The PDK used here is IHP SG13G2 with a modified .lib file: the timing, capacitance and power values were changed, while the .lef, .gds and wire RC files are unchanged. All results below are for the modified .lib, and differ from what the original PDK gives.

<file path="config.mk">
export PLATFORM = ihp-sg13g2
export DESIGN_NAME = data_mem_loader
export DESIGN_NICKNAME = d
export VERILOG_FILES = /design/src/rtl/data_mem_loader_pkg.sv /design/src/rtl/data_mem_loader_byte_assembler.sv /design/src/rtl/data_mem_loader.sv
export SDC_FILE = /design/constraint.sdc
export NUM_CORES = 1
export LEC_CHECK = 0
export ABC_AREA = 1
export BUFFER_PORTS_ARGS = -buffer_cell sg13g2_buf_2
export CORE_ASPECT_RATIO = 1.25
export CORE_UTILIZATION = 57
export CTS_BUF_LIST = sg13g2_buf_2 sg13g2_buf_4 sg13g2_buf_8
export DETAILED_ROUTE_END_ITERATION = 10
export LIB_FILES = /design/modified/sg13g2_stdcell_typ_1p20V_25C.lib
export PLACE_DENSITY = 0.86
export SLEW_MARGIN = 20
export SYNTH_ARGS = -nofsm -noshare
export SYNTH_HDL_FRONTEND = slang
export SYNTH_SLANG_ARGS = --single-unit
</file>
<file path="constraint.sdc">
create_clock -name clk -period 2.8 [get_ports clk]
set_input_delay 0.28 -clock clk [delete_from_list [all_inputs] [get_ports clk]]
set_output_delay 0.28 -clock clk [all_outputs]
set_load 0.03 [all_outputs]
</file>
<file path="src/rtl/data_mem_loader_pkg.sv">
// Shared definitions for the data memory preload path: state encoding,
// word geometry and the word-count clamp.
package data_mem_loader_pkg;

    localparam int BYTES_PER_WORD = 4;
    localparam int MAX_WORDS      = 256;
    localparam int ADDR_W         = 8;
    localparam int COUNT_W        = 9;

    // Loader FSM encoding
    typedef logic [1:0] state_t;
    localparam state_t IDLE    = 2'd0;
    localparam state_t COLLECT = 2'd1;
    localparam state_t WRITE   = 2'd2;
    localparam state_t FINISH  = 2'd3;

    // Requests larger than the memory depth are trimmed to a full-memory load
    function automatic logic [COUNT_W-1:0] clamp_count(input logic [COUNT_W-1:0] n);
        return (n > COUNT_W'(MAX_WORDS)) ? COUNT_W'(MAX_WORDS) : n;
    endfunction

endpackage

</file>
<file path="src/rtl/data_mem_loader_byte_assembler.sv">
// Collects four serial bytes into one 32-bit word. Each byte is inserted
// into its final lane, so the word register is complete once the fourth
// byte has been taken.
module byte_assembler
    import data_mem_loader_pkg::*;
#(
    parameter int LITTLE_ENDIAN = 1
) (
    input  logic        clk,
    input  logic        data_reset,
    input  logic        clear,
    input  logic        load_en,
    input  logic [7:0]  byte_in,
    output logic [31:0] word,
    output logic [1:0]  byte_idx,
    output logic        last_byte
);

    logic [1:0] lane;

    assign lane      = (LITTLE_ENDIAN != 0) ? byte_idx : (2'd3 - byte_idx);
    assign last_byte = (byte_idx == 2'(BYTES_PER_WORD - 1));

    // Insert the accepted byte into its lane; a clear drops any partial word
    always_ff @(posedge clk or posedge data_reset) begin
        if (data_reset) begin
            word     <= '0;
            byte_idx <= '0;
        end else if (clear) begin
            word     <= '0;
            byte_idx <= '0;
        end else if (load_en) begin
            word[{lane, 3'b000} +: 8] <= byte_in;
            byte_idx                  <= byte_idx + 2'd1;
        end
    end

endmodule

</file>
<file path="src/rtl/data_mem_loader.sv">
// Serial-to-word loader that preloads the data memory. Bytes arrive over a
// valid/ready handshake, are packed four to a word, and each word is written
// with a one-cycle load_memory strobe at consecutive (wrapping) addresses.
module data_mem_loader
    import data_mem_loader_pkg::*;
#(
    parameter int                LITTLE_ENDIAN = 1,
    parameter logic [ADDR_W-1:0] BASE_ADDR     = 8'h00
) (
    input  logic               clk,
    input  logic               data_reset,
    input  logic               start,
    input  logic               abort,
    input  logic [COUNT_W-1:0] word_count,
    input  logic [7:0]         byte_in,
    input  logic               byte_valid,
    output logic               byte_ready,
    output logic               load_memory,
    output logic [ADDR_W-1:0]  mem_addr_select,
    output logic [31:0]        data_mem_input,
    output logic               busy,
    output logic               done
);

    state_t              state;
    logic [COUNT_W-1:0]  count;
    logic [ADDR_W-1:0]   word_idx;
    logic [ADDR_W-1:0]   last_addr;
    logic [31:0]         last_data;
    logic [ADDR_W-1:0]   write_addr;
    logic [31:0]         asm_word;
    logic [1:0]          asm_idx;
    logic                asm_last;
    logic                transfer;
    logic                last_word;

    assign transfer   = byte_valid & byte_ready;
    assign write_addr = BASE_ADDR + word_idx;
    assign last_word  = (({1'b0, word_idx} + COUNT_W'(1)) == count);

    byte_assembler #(
        .LITTLE_ENDIAN (LITTLE_ENDIAN)
    ) u_byte_assembler (
        .clk        (clk),
        .data_reset (data_reset),
        .clear      (abort),
        .load_en    (transfer & ~abort),
        .byte_in    (byte_in),
        .word       (asm_word),
        .byte_idx   (asm_idx),
        .last_byte  (asm_last)
    );

    // Session sequencing; abort wins over everything but reset, and the
    // write-port hold registers capture every issued write (even an aborted one)
    always_ff @(posedge clk or posedge data_reset) begin
        if (data_reset) begin
            state     <= IDLE;
            count     <= '0;
            word_idx  <= '0;
            last_addr <= '0;
            last_data <= '0;
        end else begin
            if (state == WRITE) begin
                last_addr <= write_addr;
                last_data <= asm_word;
            end
            if (abort) begin
                state    <= IDLE;
                count    <= '0;
                word_idx <= '0;
            end else begin
                case (state)
                    IDLE: begin
                        if (start) begin
                            count    <= clamp_count(word_count);
                            word_idx <= '0;
                            state    <= (word_count == '0) ? FINISH : COLLECT;
                        end
                    end
                    COLLECT: begin
                        if (transfer && asm_last) begin
                            state <= WRITE;
                        end
                    end
                    WRITE: begin
                        word_idx <= word_idx + ADDR_W'(1);
                        state    <= last_word ? FINISH : COLLECT;
                    end
                    default: begin
                        state <= IDLE;
                    end
                endcase
            end
        end
    end

    // Status and write-port outputs decoded from the current state
    always_comb begin
        byte_ready      = (state == COLLECT);
        load_memory     = (state == WRITE);
        busy            = (state != IDLE);
        done            = (state == FINISH);
        mem_addr_select = load_memory ? write_addr : last_addr;
        data_mem_input  = load_memory ? asm_word   : last_data;
    end

    logic unused_idx;
    assign unused_idx = ^asm_idx;

endmodule
</file>
<file path="ihp-sg13g2_excerpts/config.mk">
# Excerpt of ihp-sg13g2/config.mk
# The design's config.mk overrides what is set with ?=.
export DONT_USE_CELLS += \
sg13g2_lgcp_1 \
sg13g2_sighold \
sg13g2_slgcp_1 \
sg13g2_dfrbp_2
export MIN_ROUTING_LAYER    ?= Metal2
export MAX_ROUTING_LAYER    ?= Metal5
</file>
<file path="ihp-sg13g2_excerpts/tech.lef">
# Excerpt of ihp-sg13g2/lef/sg13g2_tech.lef
LAYER Metal2
  TYPE ROUTING ;
  DIRECTION VERTICAL ;
  PITCH 0.48 ;
  WIDTH 0.20 ;
END Metal2
LAYER Metal3
  TYPE ROUTING ;
  DIRECTION HORIZONTAL ;
  PITCH 0.42 ;
  WIDTH 0.20 ;
END Metal3
LAYER Metal4
  TYPE ROUTING ;
  DIRECTION VERTICAL ;
  PITCH 0.48 ;
  WIDTH 0.20 ;
END Metal4
LAYER Metal5
  TYPE ROUTING ;
  DIRECTION HORIZONTAL ;
  PITCH 0.42 ;
  WIDTH 0.20 ;
END Metal5
# Excerpt of ihp-sg13g2/lef/sg13g2_stdcell.lef
SITE CoreSite
  CLASS CORE ;
  SIZE 0.48 BY 3.78 ;
END CoreSite
</file>
<file path="ihp-sg13g2_excerpts/setRC.tcl">
# Excerpt of ihp-sg13g2/setRC.tcl
# Resistance in kohm and capacitance in pF, per um of wire. Final timing uses extracted values instead.
set_layer_rc -layer Metal2 -resistance 2.53519E-03 -capacitance 1.69121E-04
set_layer_rc -layer Metal3 -resistance 1.54329E-03 -capacitance 1.82832E-04
set_layer_rc -layer Metal4 -resistance 6.31424E-04 -capacitance 1.66454E-04
set_layer_rc -layer Metal5 -resistance 6.84051E-04 -capacitance 8.57431E-05
set_wire_rc -signal -resistance 2.07259E-03 -capacitance 1.73072E-04
set_wire_rc -clock -resistance 2.48603E-03 -capacitance 1.44812E-04
</file>
<file path="ihp-sg13g2_excerpts/modified/cells.lib">
/* modified .lib: these are not the original PDK's values */
/* An excerpt, not the whole library; the values are the modified ones that the flow read. It holds,
   for a selection of cell families, the type with the most instances after synthesis (run 1). Some
   cells of the worst setup path after synthesis (run 1) are included. Some of that path's arcs have
   their delay table, with only the index points near the path's slews and loads. Further tables are
   examples, with their first few index points only. Everything else is left out. */
/* /design/modified/sg13g2_stdcell_typ_1p20V_25C.lib (modified) */
library (sg13g2_stdcell_typ_1p20V_25C) {
  delay_model : table_lookup;
  capacitive_load_unit (1,pf);
  leakage_power_unit : "1pW";
  time_unit : "1ns";
  voltage_unit : "1V";
  nom_voltage : 1.2;
  power_lut_template (POWER_7x7ds1) {
    variable_1 : input_transition_time;
    variable_2 : total_output_net_capacitance;
  }
  lu_table_template (TIMING_DELAY_7x7ds1) {
    variable_1 : input_net_transition;
    variable_2 : total_output_net_capacitance;
  }
  power_lut_template (passive_POWER_7x1ds1) {
    variable_1 : input_transition_time;
  }
  cell (sg13g2_a21oi_1) {
    area : 9.072;
    cell_leakage_power : 61.8176;
    pin (Y) {
      direction : "output";
      function : "!((A1*A2)+B1)";
      timing () {
        related_pin : "A2";
        timing_sense : negative_unate;
        timing_type : combinational;
        cell_fall (TIMING_DELAY_7x7ds1) {
          index_1 ("0.0966, 0.174, 0.3294");
          index_2 ("0.0234, 0.039");
          values ( \
            "0.145734, 0.199303", \
            "0.172576, 0.228301", \
            "0.216843, 0.279042" \
          );
        }
      }
    }
    pin (A1) {
      direction : "input";
      capacitance : 0.00415921;
    }
    pin (A2) {
      direction : "input";
      capacitance : 0.0042083;
    }
    pin (B1) {
      direction : "input";
      capacitance : 0.00397204;
    }
  }
  cell (sg13g2_and2_1) {
    area : 9.072;
    cell_leakage_power : 132.106;
    pin (X) {
      direction : "output";
      function : "(A*B)";
      timing () {
        related_pin : "A";
        timing_sense : positive_unate;
        timing_type : combinational;
        cell_rise (TIMING_DELAY_7x7ds1) {
          index_1 ("0.0186, 0.0966, 0.174");
          index_2 ("0.001, 0.0234, 0.039");
          values ( \
            "0.0450823, 0.0918558, 0.121574", \
            "0.0669713, 0.114407, 0.144073", \
            "0.0813355, 0.129333, 0.159153" \
          );
        }
      }
    }
    pin (A) {
      direction : "input";
      capacitance : 0.00236458;
    }
    pin (B) {
      direction : "input";
      capacitance : 0.00235859;
    }
  }
  cell (sg13g2_buf_1) {
    area : 7.2576;
    cell_leakage_power : 101.492;
    pin (X) {
      direction : "output";
      function : "A";
      timing () {
        related_pin : "A";
        timing_sense : positive_unate;
        timing_type : combinational;
        cell_rise (TIMING_DELAY_7x7ds1) {
          index_1 ("0.0186, 0.0966");
          index_2 ("0.001, 0.0234, 0.039, 0.0648, 0.108");
          values ( \
            "0.0382697, 0.0887925, 0.122346, 0.177731, 0.270246", \
            "0.0638902, 0.114906, 0.148514, 0.203811, 0.296468" \
          );
        }
      }
    }
    pin (A) {
      direction : "input";
      capacitance : 0.0026029;
    }
  }
  cell (sg13g2_dfrbpq_1) {
    area : 48.9888;
    cell_leakage_power : 362.466;
    pin (Q) {
      direction : "output";
      function : "IQ";
      timing () {
        related_pin : "CLK";
        timing_sense : non_unate;
        timing_type : rising_edge;
        cell_rise (TIMING_DELAY_7x7ds1) {
          index_1 ("0.0186, 0.0966, 0.174");
          index_2 ("0.001, 0.0234");
          values ( \
            "0.148496, 0.210478", \
            "0.184189, 0.246717", \
            "0.208574, 0.270987" \
          );
        }
      }
    }
    pin (CLK) {
      direction : "input";
      capacitance : 0.00296356;
      internal_power () {
        rise_power (passive_POWER_7x1ds1) {
          index_1 ("0.0186, 0.0966");
          values ( \
            "0.00618621, 0.00596988" \
          );
        }
      }
    }
    pin (D) {
      direction : "input";
      capacitance : 0.00151899;
    }
    pin (RESET_B) {
      direction : "input";
      capacitance : 0.00544273;
    }
    ff (IQ,IQN) {
      clear : "RESET_B'";
      clocked_on : "CLK";
      next_state : "D";
    }
  }
  cell (sg13g2_inv_1) {
    area : 5.4432;
    cell_leakage_power : 59.223;
    pin (Y) {
      direction : "output";
      function : "!(A)";
      timing () {
        related_pin : "A";
        timing_sense : negative_unate;
        timing_type : combinational;
        cell_fall (TIMING_DELAY_7x7ds1) {
          index_1 ("0.0186, 0.0966");
          index_2 ("0.001, 0.0234, 0.039");
          values ( \
            "0.0202815, 0.0735912, 0.10874", \
            "0.0404779, 0.120207, 0.158592" \
          );
        }
      }
    }
    pin (A) {
      direction : "input";
      capacitance : 0.0029248;
    }
  }
  cell (sg13g2_mux2_1) {
    area : 18.144;
    cell_leakage_power : 194.608;
    pin (X) {
      direction : "output";
      function : "(!S*A0)+(S*A1)";
      timing () {
        related_pin : "A0";
        timing_sense : positive_unate;
        timing_type : combinational;
        cell_rise (TIMING_DELAY_7x7ds1) {
          index_1 ("0.0186, 0.0966");
          index_2 ("0.001, 0.0234");
          values ( \
            "0.0909821, 0.172309", \
            "0.13188, 0.213591" \
          );
        }
      }
      internal_power () {
        related_pin : "S";
        rise_power (POWER_7x7ds1) {
          index_1 ("0.0186, 0.0966, 0.174");
          index_2 ("0.001, 0.0234, 0.039");
          values ( \
            "0.00789679, 0.00822791, 0.00825184", \
            "0.00781732, 0.00813166, 0.00818246", \
            "0.00779018, 0.00804292, 0.00809651" \
          );
        }
      }
    }
    pin (A0) {
      direction : "input";
      capacitance : 0.00383716;
    }
    pin (A1) {
      direction : "input";
      capacitance : 0.00398076;
    }
    pin (S) {
      direction : "input";
      capacitance : 0.00696943;
    }
  }
  cell (sg13g2_nand2_1) {
    area : 7.2576;
    cell_leakage_power : 63.3716;
    pin (Y) {
      direction : "output";
      function : "!(A*B)";
      timing () {
        related_pin : "A";
        timing_sense : negative_unate;
        timing_type : combinational;
        cell_rise (TIMING_DELAY_7x7ds1) {
          index_1 ("0.0186, 0.0966");
          index_2 ("0.001, 0.0234, 0.039");
          values ( \
            "0.0174929, 0.0668824, 0.100174", \
            "0.0336533, 0.099725, 0.134204" \
          );
        }
      }
      internal_power () {
        related_pin : "B";
        rise_power (POWER_7x7ds1) {
          index_1 ("0.0186, 0.0966, 0.174");
          index_2 ("0.001, 0.0234, 0.039");
          values ( \
            "0.00105498, 0.00113478, 0.00112143", \
            "0.000972477, 0.00106115, 0.00106396", \
            "0.0010354, 0.0010278, 0.00104787" \
          );
        }
      }
    }
    pin (A) {
      direction : "input";
      capacitance : 0.00277049;
    }
    pin (B) {
      direction : "input";
      capacitance : 0.002859;
    }
  }
  cell (sg13g2_nor2_1) {
    area : 7.2576;
    cell_leakage_power : 43.1202;
    pin (Y) {
      direction : "output";
      function : "!(A+B)";
      timing () {
        related_pin : "B";
        timing_sense : negative_unate;
        timing_type : combinational;
        cell_rise (TIMING_DELAY_7x7ds1) {
          index_1 ("0.0186, 0.0966");
          index_2 ("0.001, 0.0234, 0.039");
          values ( \
            "0.036507, 0.172921, 0.265716", \
            "0.0600678, 0.209284, 0.302182" \
          );
        }
      }
    }
    pin (A) {
      direction : "input";
      capacitance : 0.00282783;
    }
    pin (B) {
      direction : "input";
      capacitance : 0.00271473;
    }
  }
  cell (sg13g2_o21ai_1) {
    area : 9.072;
    cell_leakage_power : 97.5128;
    pin (Y) {
      direction : "output";
      function : "!((A1+A2)*B1)";
      timing () {
        related_pin : "A1";
        timing_sense : negative_unate;
        timing_type : combinational;
        cell_rise (TIMING_DELAY_7x7ds1) {
          index_1 ("0.0186, 0.0966");
          index_2 ("0.001, 0.0234, 0.039");
          values ( \
            "0.0688467, 0.230336, 0.340914", \
            "0.0982087, 0.263713, 0.374582" \
          );
        }
      }
    }
    pin (A1) {
      direction : "input";
      capacitance : 0.00374242;
    }
    pin (A2) {
      direction : "input";
      capacitance : 0.00370807;
    }
    pin (B1) {
      direction : "input";
      capacitance : 0.00356269;
    }
  }
  cell (sg13g2_xnor2_1) {
    area : 14.5152;
    cell_leakage_power : 132.442;
    pin (Y) {
      direction : "output";
      function : "!(A^B)";
      timing () {
        related_pin : "A";
        timing_sense : non_unate;
        timing_type : combinational;
        cell_rise (TIMING_DELAY_7x7ds1) {
          index_1 ("0.0186, 0.0966");
          index_2 ("0.001, 0.0234");
          values ( \
            "0.041341, 0.141675", \
            "0.0622727, 0.166123" \
          );
        }
      }
    }
    pin (A) {
      direction : "input";
      capacitance : 0.00764563;
    }
    pin (B) {
      direction : "input";
      capacitance : 0.0069201;
    }
  }
}
</file>
# results with the modified .lib
* After elaboration in Yosys (flattened, before gate mapping) *
Cells that the tools add are included.

word-level totals
  register bits = 93
  bits of input ports = 22
  output and inout bits = 44
  word-level logic and storage cells = 55

operators by class
  add/sub/neg operators = 4
  magnitude comparators = 1
  eq/ne operators = 7
  shift-type cells = 2
  mux-type cells = 20
  bitwise gates (word level) = 3
  reduce and logical (&&, ||, !) cells = 11

operators by type and width
  kind                                                                    number
  32-bit 2-to-1 mux                                                       3
  9-bit 2-to-1 mux                                                        4
  32-bit bitwise mux                                                      1
  8-bit by 7-bit variable shift with 32-bit output, first input constant  1
  8-bit by 7-bit indexed part select with 32-bit output                   1
  8-bit 2-to-1 mux                                                        3
  8-bit one-hot mux with 2 select lines                                   1
  2-bit 2-to-1 mux                                                        7
  8-bit by 1-bit adder with 9-bit output, second input constant           1
  9-bit == test                                                           1
  9-bit > comparator, second input constant                               1
  9-bit logical NOT                                                       1
  8-bit by 1-bit adder with 8-bit output, second input constant           1
  2-bit nonzero test                                                      4
  5-bit negator with 7-bit output                                         1
  2-bit == test, second input constant                                    3
  2-bit one-hot mux with 3 select lines                                   1
  2-bit AND reduction                                                     3
  3-bit by 2-bit != test with 1-bit output, second input constant         1
  3-bit != test, second input constant                                    1
  3-bit nonzero test                                                      1
  2-bit by 1-bit adder with 2-bit output, second input constant           1
  1-bit bitwise AND                                                       2
  2-bit by 1-bit == test with 1-bit output, second input constant         1
  3 further kinds                                                         3

* Depth between registers and ports, before layout *
Gate-level depths: netlist (run 1).

  depth in word-level cells = 6
  gate-level depth with buffers = 12
  gate-level depth less buffers = 12

* By module *
A second synthesis (run 1) with hierarchy kept.

unflattened totals
  cells, all modules = 431
  area total of the unflattened synthesis = 7618.7 um2

modules (own cells, without submodules)
  module           times used  cells each  area each (um2)  seq. area each (um2)
  data_mem_loader  1           250         4746.5           2890.3
  byte_assembler   1           181         2872.2           1665.6

* Least setup slack after synthesis (run 1) *
OpenSTA, ideal clock, no wires.

  path type = register to output
  from = register state[1]
  to = output port data_mem_input[31]
  arrival = 0.905 ns
  required time = 2.520 ns
  slack = 1.615 ns
  cell stages (with the launch flop) = 7
  buffers on the path = 3
  path through = dfrbpq_1 > inv_1 > nor2_1 > buf_1 > buf_1 > buf_1 > a21oi_1

on the way
  cells in the longest elaborated chain, start to end = 2

ends and longest elaborated chain
  element                 RTL line                RTL
  start, declared         data_mem_loader.sv:25   state_t state;
  start signal, assigned  data_mem_loader.sv:78   state <= (word_count == '0) ? FINISH : COLLECT;
  start signal, assigned  data_mem_loader.sv:88   state <= last_word ? FINISH : COLLECT;
  2-bit == test           data_mem_loader.sv:101  load_memory = (state == WRITE);
  net load_memory         data_mem_loader.sv:18   output logic load_memory,
  32-bit 2-to-1 mux       -
  end, declared           data_mem_loader.sv:20   output logic [31:0] data_mem_input,

The timed path passes the listed nets, and every way through them passes these cells.

* Worst setup path after layout (run 1) *
  from = register state[1]
  to = output port data_mem_input[12]

on the way
  cells in the longest elaborated chain, start to end = 2

ends and longest elaborated chain
  element            RTL line
  2-bit == test      data_mem_loader.sv:101
  32-bit 2-to-1 mux  -

Every way passes these cells.

* The excerpt's cells in the synthesized netlist (run 1) *
instances and area
  cell type                      number  area of all instances (um2)
  dfrbpq_1                       93      4556.0
  nand2_1                        91      660.4
  o21ai_1                        50      453.6
  mux2_1                         31      562.5
  inv_1                          27      147.0
  nor2_1                         20      145.2
  a21oi_1                        11      99.8
  buf_1                          7       50.8
  and2_1                         5       45.4
  xnor2_1                        2       29.0
  types not in the excerpt (11)  40      390.1
  all cells                      377     7139.7

* Cell delays on the worst setup path before layout (run 1) *
OpenSTA, ideal clock, no wires.

start of the path
  path type = register to output
  clock arrival at the launching flip-flop = 0.0000 ns

arcs
  cell type  arc       transitions   slew at the input (ns)  load capacitance (pF)  cell delay (ns)  arrival at the output (ns)
  dfrbpq_1   CLK to Q  rise to rise  0.0000                  0.0111                 0.1679           0.1679
  inv_1      A to Y    rise to fall  0.0532                  0.0053                 0.0417           0.2096
  nor2_1     B to Y    fall to rise  0.0298                  0.0026                 0.0500           0.2596
  buf_1      A to X    rise to rise  0.0442                  0.0245                 0.0997           0.3593
  buf_1      A to X    rise to rise  0.0832                  0.0277                 0.1196           0.4789
  buf_1      A to X    rise to rise  0.0933                  0.0684                 0.2106           0.6895
  a21oi_1    A2 to Y   rise to fall  0.2199                  0.0315                 0.2157           0.9051

end of the path
  arrival = 0.9051 ns
  required time = 2.5200 ns
  slack = 1.6149 ns

# results with the modified .lib
==> run summary, run 1 <==
The clock latency of the later-clocked register in the worst-skew pair came out at 0.27 ns. The path class of the tightest hold or removal check is in -> reg. STA classifies the critical path startpoint as a flip-flop.

The number of buffers inserted by port buffering came out at 65. The largest clock skew in the final design is 0.008867 ns. The detailed-route vias per instance is 6.063. The critical path depth in cells is 6. In this run the worst path has a maximum fanout of 8.

Entering global routing, the biggest net connects 17 pins. The proportion of synthesized area in mux cells came out at 7.878%. The floorplan has 32 rows. The total overflow left after global routing is 0. The most common cell after layout, fill and taps aside is sg13g2_dfrbpq_1. The cell area reported after detailed placement is 7856 sq um.

The setup check on the worst reg-to-reg path leaves a slack of 1.36 ns. The top-area cell type share of the netlist area is 63.81%. Ranked by total cell area, the synthesized netlist is headed by sg13g2_dfrbpq_1, sg13g2_nand2_1, sg13g2_mux2_1, sg13g2_o21ai_1, sg13g2_inv_1.

The final net count is 501. The post-cts resize count is 0. In the final layout, the share of cells above drive strength 1 is 20.63%. The setup violation total in the final timing report came out at 0. The relative slew slack came out at 80.65%.

The post-synthesis cell count is 377. The maximum clock frequency came out at 510.7 MHz. The final reports fail on fanout limit. The maximum clock path buffer count came out at 2. The number of global-route vias before repair came out at 3045.

The warning count from the yosys run is 1. The final weighted congestion in routability-driven placement is 0.5624. The tap cell count came out at 0. The longest individual stage delay on the worst path is 0.38 ns. The total wire length after detailed routing is 12430 um.

The floorplan core area is 12080 sq um. The max-fanout violation count came out at 1. The setup slack at placement came out at 1.124 ns. The initial DRC count is 176. Once the clock tree was built, the setup fixing pass inserted 0 buffers. The clock slew seen by the registers of the worst setup and hold paths is 0.03 ns.

The number of nets in the synthesized netlist is 399. Following the worst setup path forward leads to its endpoint at data_mem_input[12]. The area fraction in compound gates after synthesis came out at 7.751%. The maximum ir drop on the vdd rail came out at 3043 uV. Summing the areas of all xor and xnor instances in the mapped netlist gives 0.4066% of the synthesized area. Traced cell by cell, the critical path runs through inv_1 -> nor2_1 -> buf_2 -> buf_1 -> mux2_1 -> buf_2.

The launch instance of the worst register-to-register path is state[1]. The y dimension of the die is 160.1 um. The cell repeated most along the worst path is sg13g2_buf_2. For the finished layout, the period the worst path requires is 1.958 ns.

The max-slew violation count is 0. STA classifies the critical path endpoint as a primary output. The number of distinct standard cells referenced by the synthesized netlist is 21. Measured along the x axis, the die boundary spans 135.1 um. Data on the critical path arrives at its endpoint at 1.68 ns. The slowest cell on the critical path is sg13g2_nor2_1.

The average instance area after synthesis is 18.94 sq um. The number of CTS-inserted buffers came out at 17. The share of the clock period used by the worst path after layout came out at 69.94%. Setup repair after global routing left no endpoint under its margin. The number of fill cells in the layout came out at 543. The leakage power came out at 172.7 nW.

TritonCTS built the clock tree. The number of levels in the clock H-tree is 4. 66 I/O pins were placed.

In this run the clock root is driven by a sg13g2_buf_4. The flow ran to the end, but the final reports show violations. The cts-stage hold buffer count is 0. The power density over cell area came out at 266.4 nW/um^2. Synthesis inferred 93 register bits. The sequential fraction of the synthesis area came out at 63.81%. The antenna cell count is 0. The die covers 21630 sq um. The cell family contributing the most delay on the critical path is buffers and inverters.

The post-synthesis instance area is 7140 sq um. In this run the critical register-to-register path is captured at state[1]. Setup total negative slack on the finished layout was measured at 0 ns. After layout, the worst setup slack is 0.8418 ns. Once the floorplan was initialized, standard cells occupied 59.12% of the core. The worst hold slack across all endpoints is 0.1593 ns.

The depth of the worst register-to-register path is 11. The synthesized design spends more area on one cell type than any other, namely sg13g2_dfrbpq_1. The critical path is of the reg -> out type.

The routed length per instance came out at 25.89 um. The post-detailed-route count of antenna-violating nets is 0. The all-layer global routing usage came out at 8.195%.

The placed wire-length estimate after detailed placement came out at 9515 um. The critical path buffer and inverter count came out at 4. The global-route wire length before repair came out at 19740 um. The number of detailed-route iterations in the first pass is 4.

The launch point of the critical path is state[1]. The number of remaining DRC errors is 0. The initial antenna violation count came out at 0.

The clock sink count is 93. The cell area after layout came out at 8275 sq um. After synthesis, the largest family of logic cells by area is simple AND/OR/NAND/NOR gates. Of the total synthesized cell area, the portion taken by AND, OR, NAND and NOR gates is 16.47%. The required time of the critical path is 2.52 ns. The count of endpoints failing hold in the final timing report came to 0. Relative to the synthesized area, the layout overhead comes to 15.91%. The slew at the pin closest to its max-slew limit came out at 0.4852 ns. Detailed routing inserted a total of 2910 vias. The max-capacitance violation count is 0. In the layout the commonest cells are sg13g2_dfrbpq_1, sg13g2_nand2_1, sg13g2_buf_2.
[kinds of logic (layout without fill, tap and decap cells)]
kind of cell,Yosys count,count (layout)
muxes,31,31
xor gates and xnor gates,2,2
buffers and inverters,42,145
and+or+nand+nor,148,148
DFF,93,93
AOI/OAI and AO/OA,61,61
[synth_stat cells]
cell,number
sg13g2_dfrbpq_1,93
sg13g2_buf_1,7
sg13g2_nor3_2,1
sg13g2_nand2b_1,1
sg13g2_nand3_1,13
sg13g2_nand2_1,91
sg13g2_xnor2_1,2
sg13g2_buf_2,4
sg13g2_nor2_2,3
sg13g2_inv_2,4
sg13g2_o21ai_1,50
sg13g2_and3_1,1
sg13g2_nand4_1,4
sg13g2_nor2_1,20
sg13g2_nor4_1,2
sg13g2_and2_1,5
sg13g2_nor3_1,3
sg13g2_mux2_1,31
sg13g2_a21oi_1,11
sg13g2_nand2_2,4
sg13g2_inv_1,27
[sequential cells by signal, indices dropped and copies added (netlist names)]
register                   cells
last_data                     32
u_byte_assembler.word         32
count                          9
last_addr                      8
word_idx                       8
state                          2
u_byte_assembler.byte_idx      2
[area by class of cell]
cell class	instances	area [sq um]	area share, %
inverters	31	176.0	2.127
multi-input cells	242	2321	28.04
flip-flops and latches	93	4556	55.05
clock buffers	20	419.1	5.065
repair buffers	94	803.8	9.713
[tightest hold or removal path, stage by stage]
cell            delay, ns
sg13g2_buf_2         0.05
sg13g2_nand2_1       0.03
sg13g2_o21ai_1       0.04
[worst min-delay path by stage]
stage,startpoint,endpoint,slack (ns),cells past startpoint
6_report,word_count[3],count[3],0.16,3
5_1_grt,word_count[3],count[3],0.15,3
4_1_cts,word_count[3],count[3],0.15,3
3_5_place_dp,u_byte_assembler.word[22],u_byte_assembler.word[22],0.26,2
3_3_place_gp,u_byte_assembler.word[12],u_byte_assembler.word[12],0.27,2
2_1_floorplan,u_byte_assembler.word[31],u_byte_assembler.word[31],0.25,2
[metal layers]
layer	vias up	GRT usage, %	wire [um]
Metal3	75	12.71	5250
Metal5	-	0	30
Metal2	1303	20.33	6698
Metal1	1530	-	-
Metal4	2	0.4806	446
[power by group]
group / total, mW / switching, mW / internal (mW)
combinational: 0.410 / 0.296 / 0.114
clock: 0.652 / 0.329 / 0.323
sequential: 1.14 / 0.0314 / 1.11
[metrics by stage]
step / utilization, % / power (mW) / instances
4_1_cts: 68.52 / 2.224 / 480
5_1_grt: 68.52 / 2.308 / 480
6_report: 68.52 / 2.205 / 480
3_5_place_dp: 65.05 / 1.564 / 460
3_3_place_gp: 65.05 / 1.554 / 460
2_1_floorplan: - / 1.427 / 377
(Power assumes the default switching activity.)
==> inputs of run 2 (changes only) <==
clock period = 1.95 ns   (was 2.8 ns; I/O delays follow)
# results with the modified .lib
==> run 2 against run 1 <==
Flip-flop and latch count is the same; final area is the same; non-clock buffer count is the same; critical endpoint is now data_mem_input[25]; sequential power grew 44%; the flow still finishes with violations (fanout limit); first-iteration DRC count shrank 14%; clock-buffer cell count is the same; setup slack lost 0.45 ns; core utilization is the same; via count grew 1.4%.
==> run summary, run 2 (synthesized netlist as in run 1, its figures left out) <==
The run finished, with violations left. The checks that failed: fanout limit. The leakage power is 173.5 nW (+0.43%). The initial DRC count came out at 152 (-14%). Clock tree synthesis selected as its root buffer the cell sg13g2_buf_4. The setup violation total in the final timing report is 0 (unchanged). The required time of the critical path came to 1.75 ns (-0.77 ns).

The combinational fraction of design power came to 18.6% (about the same). The max-slew violation count came out at 0 (unchanged). The y dimension of the die was 160.1 um (unchanged). The total wire length after detailed routing is 12430 um (about the same). The global-route wire length before repair came out at 19860 um (+0.62%). The data arrival time of the critical path is 1.36 ns (-0.32 ns).

The internal power contribution is 2.223 mW (+44%). Setup repair after global routing left no endpoint under its margin. In this run the worst hold path is classified as in -> reg. The cell area after layout is 8275 sq um (unchanged).

The largest clock skew in the final design is 0.002095 ns (-0.006772 ns). The number of detailed-route iterations in the first pass came out at 4 (unchanged). The number of fill cells in the layout is 535 (-1.5%). The detailed-route via count came out at 2951 (+1.4%).

The clock network fraction of design power is 29.6% (about the same). The initial cell density of the core is 59.12% (unchanged). The number of global-route vias before repair was 3075 (+0.99%).

The count of endpoints failing hold in the final timing report came out at 0 (unchanged). TritonCTS built the clock tree. The number of remaining DRC errors came out at 0 (unchanged). The area growth from synthesis to final layout was 15.91% (unchanged). The relative slew slack is 82.51% (+1.9 points). The post-detailed-route count of antenna-violating nets came out at 0 (unchanged). The tap cell count came out at 0 (unchanged). The overflow left after global routing is 0 (unchanged). The post-route setup TNS was 0 ns (unchanged). The floorplan core area is 12080 sq um (unchanged). The slew at the pin closest to its max-slew limit is 0.4385 ns (-0.04673 ns). The post-cts resize count is 0 (unchanged).

The worst-case setup margin in the final layout is 0.3911 ns (-0.4507 ns). The number of ports placed on the die boundary is 66 (unchanged). The number of CTS-inserted buffers is 17 (unchanged). The antenna cell count came out at 0 (unchanged). The total chip power came to 3.167 mW (+44%).

The power density over cell area was 382.7 nW/um^2 (+44%). The cell area reported after detailed placement is 7856 sq um (unchanged). In the final layout, the registers with the most flip-flops are last_data: 32 flops, u_byte_assembler.word: 32 flops, count: 9 flops. The critical path class is reg -> out.

The maximum clock path buffer count is 2 (unchanged). The max-fanout violation count was 1 (unchanged). The count of standard-cell rows came out at 32 (unchanged). The time the worst path needs with I/O delays and setup is 1.559 ns. The maximum clock frequency came out at 641.5 MHz. The clock sink count is 93 (unchanged).

The detailed-route vias per instance was 6.148 (+1.4%). The power share of the sequential group is 51.8% (about the same). The cts-stage hold buffer count was 0 (unchanged).

The multi-input combinational cell area came to 2321 sq um (unchanged). The clock slew seen by the registers of the worst setup and hold paths came out at 0.03 ns (about the same). The initial antenna violation count came out at 0 (unchanged). The maximum fanout along the worst path came out at 8 (unchanged). The total setup buffers inserted after CTS was 0 (unchanged). The ratio of cells with drive above 1 in the final layout is 20.63% (unchanged). The number of buffers inserted by port buffering was 65 (unchanged). The all-layer global routing usage is 8.242% (+0.047 points). The share of total power consumed by net switching came out at 29.81% (+0.059 points). The max-capacitance violation count came to 0 (unchanged). The maximum ir drop on the vdd rail is 4308 uV (+42%). The die extent in x came out at 135.1 um (unchanged). The worst setup path is launched from a flip-flop.

The reported net switching power is 0.9441 mW (+44%). The final net count is 501 (unchanged). The top cell types in the final layout, fill and taps aside, are sg13g2_dfrbpq_1, sg13g2_nand2_1, sg13g2_buf_2. The number of levels in the clock H-tree came to 4 (unchanged). The routed length per instance is 25.90 um (about the same). The placed wire-length estimate after detailed placement is 9593 um (+0.82%). The pin count of the biggest net entering global routing came out at 17 (unchanged).

The worst setup path is captured at a primary output. The final weighted congestion in routability-driven placement came out at 0.5609 (-0.27%). The clock latency of the later-clocked register in the worst-skew pair is 0.26 ns (about the same). The setup slack at placement was 0.6609 ns (-0.4635 ns). The share of the clock period used by the worst path after layout is 79.94%. The area occupied by registers came to 4556 sq um (unchanged). The library cell used most frequently in the layout, excluding fill and tap cells, is sg13g2_dfrbpq_1. The area enclosed by the die boundary was 21630 sq um (unchanged).
-- run 2: cell types whose count changed in the layout (fill, tap and decap cells not counted) --
| cell | previous run | this run |
|---|---|---|
| sg13g2_buf_2 | 70 | 69 |
| sg13g2_inv_2 | 4 | 5 |
| sg13g2_inv_1 | 27 | 26 |
| sg13g2_buf_1 | 27 | 28 |
-- run 2: metal layers --
metal / vias to the layer above / track usage [%] / wire length, um
Metal1: 1526 / - / -
Metal2: 1356 / 21.02 / 6768
Metal3: 67 / 12.60 / 5278
Metal4: 2 / 0.1463 / 373
Metal5: - / 0 / 9
-- run 2: final timing paths --
| check | slack (ns) | end | startpoint | cells past startpoint |
|---|---|---|---|---|
| max | 0.39 | data_mem_input[25] | state[1] | 6 |
| min | 0.08 | count[3] | word_count[3] | 3 |
| min in group asynchronous | 0.17 | u_byte_assembler.word[26] | data_reset | 2 |
| min reg2reg | 0.27 | u_byte_assembler.word[2] | u_byte_assembler.word[2] | 2 |
| max in group asynchronous | 1.17 | last_data[14] | data_reset | 5 |
| max reg2reg | 0.83 | last_data[30] | state[1] | 5 |
-- run 2: final cells by class --
class                   instances  share of cell area (%)
clock buffers                  20                   5.065
inverters                      31                   2.149
multi-input cells             242                   28.04
flip-flops and latches         93                   55.05
repair buffers                 94                   9.691
-- run 2: critical path: stages, from the launching register on --
cell and delay, ns:
sg13g2_dfrbpq_1 0.19, sg13g2_inv_1 0.05, sg13g2_nor2_1 0.08, sg13g2_buf_1 0.19, sg13g2_buf_1 0.23, sg13g2_mux2_1 0.26, sg13g2_buf_2 0.10
-- run 2: per-stage QoR --
step / cells / util [%] / hold slack (ns)
floorplan: 377 / - / 0.2499
global placement: 460 / 65.05 / 0.2634
detailed placement: 460 / 65.05 / 0.2685
CTS: 480 / 68.52 / 0.07021
global route: 480 / 68.52 / 0.06011
finish: 480 / 68.52 / 0.08273
-- run 2: power by group through the flow --
stage          registers (mW)  clock network, mW  logic (mW)
4_1_cts                  1.64              0.952       0.600
2_1_floorplan            1.64                  0       0.406
3_3_place_gp             1.65                  0       0.583
3_5_place_dp             1.65                  0       0.597
5_1_grt                  1.65               1.03       0.649
6_report                 1.64              0.936       0.589
==> inputs of run 3 (changes only) <==
clock period = 1.6 ns   (was 1.95 ns; I/O delays follow)
# results with the modified .lib
==> run 3 against run 2 <==
The run still ends with fanout limit unresolved; critical path depth is the same; critical path type unchanged; routed wire length grew 1.2%; sequential power grew 22%; setup slack lost 0.25 ns; first-iteration DRC count grew 32%; total power grew 22%; global-route usage grew 0.079 points; die area is the same.
==> run summary, run 3 (synthesized netlist as in run 1, its figures left out) <==
The number of global-route vias before repair came out at 3007 (-2.2%). The total wire length after detailed routing came out at 12580 um (+1.2%). The number of ports placed on the die boundary is 66 (unchanged). The placed wire-length estimate after detailed placement came out at 9778 um (+1.9%). The pin count of the biggest net entering global routing came to 17 (unchanged). The antenna cell count came out at 0 (unchanged).

In the final layout, the registers with the most flip-flops are last_data: 32 flops, u_byte_assembler.word: 32 flops, count: 9 flops. The most common cell after layout, fill and taps aside is sg13g2_dfrbpq_1. The clock sink count came out at 93 (unchanged). The global-route wire length before repair came out at 19920 um (+0.29%). The setup violation total in the final timing report came to 0 (unchanged). The ratio of cells with drive above 1 in the final layout came out at 20.95% (+0.33 points). The post-cts resize count came out at 0 (unchanged). The max-fanout violation count is 1 (unchanged). The initial antenna violation count came out at 0 (unchanged).

The number of remaining DRC errors is 0 (unchanged). The post-route setup TNS came to 0 ns (unchanged). The number of levels in the clock H-tree is 4 (unchanged). Setup repair after global routing left no endpoint under its margin. The internal power contribution is 2.710 mW (+22%).

The area enclosed by the die boundary came out at 21630 sq um (unchanged). The maximum ir drop on the vdd rail came to 10640 uV (+150%). The launching element type of the critical path is a flip-flop. The required time of the critical path is 1.44 ns (-0.31 ns).

The count of endpoints failing hold in the final timing report is 0 (unchanged). The routed length per instance is 26.09 um (+0.75%). The share of total power consumed by net switching is 29.97% (+0.16 points). The detailed-route vias per instance came out at 6.071 (-1.3%). The final net count came out at 503 (+0.40%).

The power density over cell area came out at 466.7 nW/um^2 (+22%). The count of standard-cell rows is 32 (unchanged). The largest clock skew in the final design is 0.004219 ns (+0.002124 ns). The area growth from synthesis to final layout is 16.16%. The number of CTS-inserted buffers is 17 (unchanged).

The maximum fanout along the worst path came out at 8 (unchanged). TritonCTS built the clock tree. The total setup buffers inserted after CTS came out at 0 (unchanged). The number of buffers inserted by port buffering came out at 65 (unchanged). The clock network fraction of design power came out at 29.4% (-0.2 points). The combinational fraction of design power came out at 18.8% (+0.2 points).

The time the worst path needs with I/O delays and setup is 1.459 ns. The y dimension of the die is 160.1 um (unchanged). The number of fill cells in the layout came to 533 (-0.37%). The flow ran to the end, but the final reports show violations. The clock latency of the later-clocked register in the worst-skew pair came out at 0.26 ns (about the same).

The Metal2 wire length was 6779 um (+0.16%). The cts-stage hold buffer count is 0 (unchanged). The number of detailed-route iterations in the first pass was 4 (unchanged). The wire length on Metal3 is 5346 um (+1.3%). The tap cell count came out at 0 (unchanged). The all-layer global routing usage is 8.321% (+0.079 points). The final reports fail on fanout limit. For this run, the top clock speed supported by timing is 685.4 MHz. The overflow left after global routing is 0 (unchanged). The final weighted congestion in routability-driven placement is 0.5643 (+0.61%). The reported net switching power is 1.160 mW (+23%). The setup path with the least slack is of type reg -> out. CTS placed an instance of sg13g2_buf_4 at the clock tree root. The die extent in x came out at 135.1 um (unchanged). The power share of the sequential group came out at 51.7% (about the same).

The worst hold path belongs to the class in -> reg. The floorplan core area is 12080 sq um (unchanged). The data arrival time of the critical path is 1.30 ns (-0.06 ns). The detailed-route via count came out at 2926 (-0.85%).

The max-slew violation count is 0 (unchanged). The post-detailed-route count of antenna-violating nets was 0 (unchanged). The maximum clock path buffer count was 2 (unchanged). The relative slew slack is 81.12% (-1.4 points).

The max-capacitance violation count was 0 (unchanged). The initial cell density of the core came out at 59.12% (unchanged). The top cell types in the final layout, fill and taps aside, are sg13g2_dfrbpq_1, sg13g2_nand2_1, sg13g2_buf_2.

The slew at the pin closest to its max-slew limit came out at 0.4733 ns (+0.03487 ns). The critical path endpoint category is a primary output. The share of the clock period used by the worst path after layout is 91.19%.

The total placed cells including tap cells is 462 (+0.43%). The number of standard cells in the final layout excluding fillers came out at 482 (+0.42%). The leakage power was 173.0 nW (-0.25%). The sum of Metal4 wire segment lengths after detailed routing came out at 447 um (+20%). The clock slew seen by the registers of the worst setup and hold paths came out at 0.03 ns (about the same). The initial DRC count came to 200 (+32%).
==> run 3: final cells by class <==
class	count	area, sq um	area share [%]
inverter	31	177.8	2.144
multi-input combinational	242	2321	27.98
clock buffer	20	419.1	5.054
sequential	93	4556	54.93
timing repair buffer	96	820.1	9.888
==> run 3: path summary, 6_finish.rpt <==
check	from	end	slack, ns	cells past startpoint
setup / recovery	state[1]	data_mem_input[1]	0.14	6
hold / removal	word_count[3]	count[3]	0.05	3
min in group asynchronous	data_reset	u_byte_assembler.word[26]	0.14	2
max in group asynchronous	data_reset	last_data[31]	0.99	5
hold reg to reg	u_byte_assembler.word[16]	u_byte_assembler.word[16]	0.27	2
setup reg to reg	word_idx[0]	state[1]	0.46	10
==> run 3: power by group through the flow <==
stage | registers, mW | clock network, mW | logic, mW
6_report | 2.00 | 1.14 | 0.729
4_1_cts | 2.00 | 1.16 | 0.742
3_3_place_gp | 2.01 | 0 | 0.716
3_5_place_dp | 2.01 | 0 | 0.740
5_1_grt | 2.01 | 1.24 | 0.804
2_1_floorplan | 2.00 | 0 | 0.495
==> run 3: metal layers <==
layer,up-vias,track usage (%),part of all wire (%)
Metal3,76,12.55,43
Metal4,2,0.04179,3.6
Metal2,1320,21.54,54
Metal1,1528,-,-
Metal5,-,0,0.016
==> run 3: stage by stage <==
stage / area [sq um] / utilization (%) / total power [mW] / setup WS [ns] / hold slack (ns)
2_1_floorplan: 7141 / - / 2.493 / 0.3628 / 0.2179
3_3_place_gp: 7875 / 65.20 / 2.727 / 0.4379 / 0.2604
3_5_place_dp: 7875 / 65.20 / 2.755 / 0.4040 / 0.2666
4_1_cts: 8294 / 68.67 / 3.909 / 0.1094 / 0.03668
5_1_grt: 8294 / 68.67 / 4.058 / 0.006120 / 0.03066
6_report: 8294 / 68.67 / 3.870 / 0.1410 / 0.04868
==> run 3: worst max-delay path, stage by stage, from the launching register on <==
cell             delay [ns]
sg13g2_dfrbpq_1        0.19
sg13g2_inv_1           0.05
sg13g2_nor2_1          0.08
sg13g2_buf_1           0.13
sg13g2_buf_1           0.22
sg13g2_mux2_1          0.26
sg13g2_buf_2           0.09
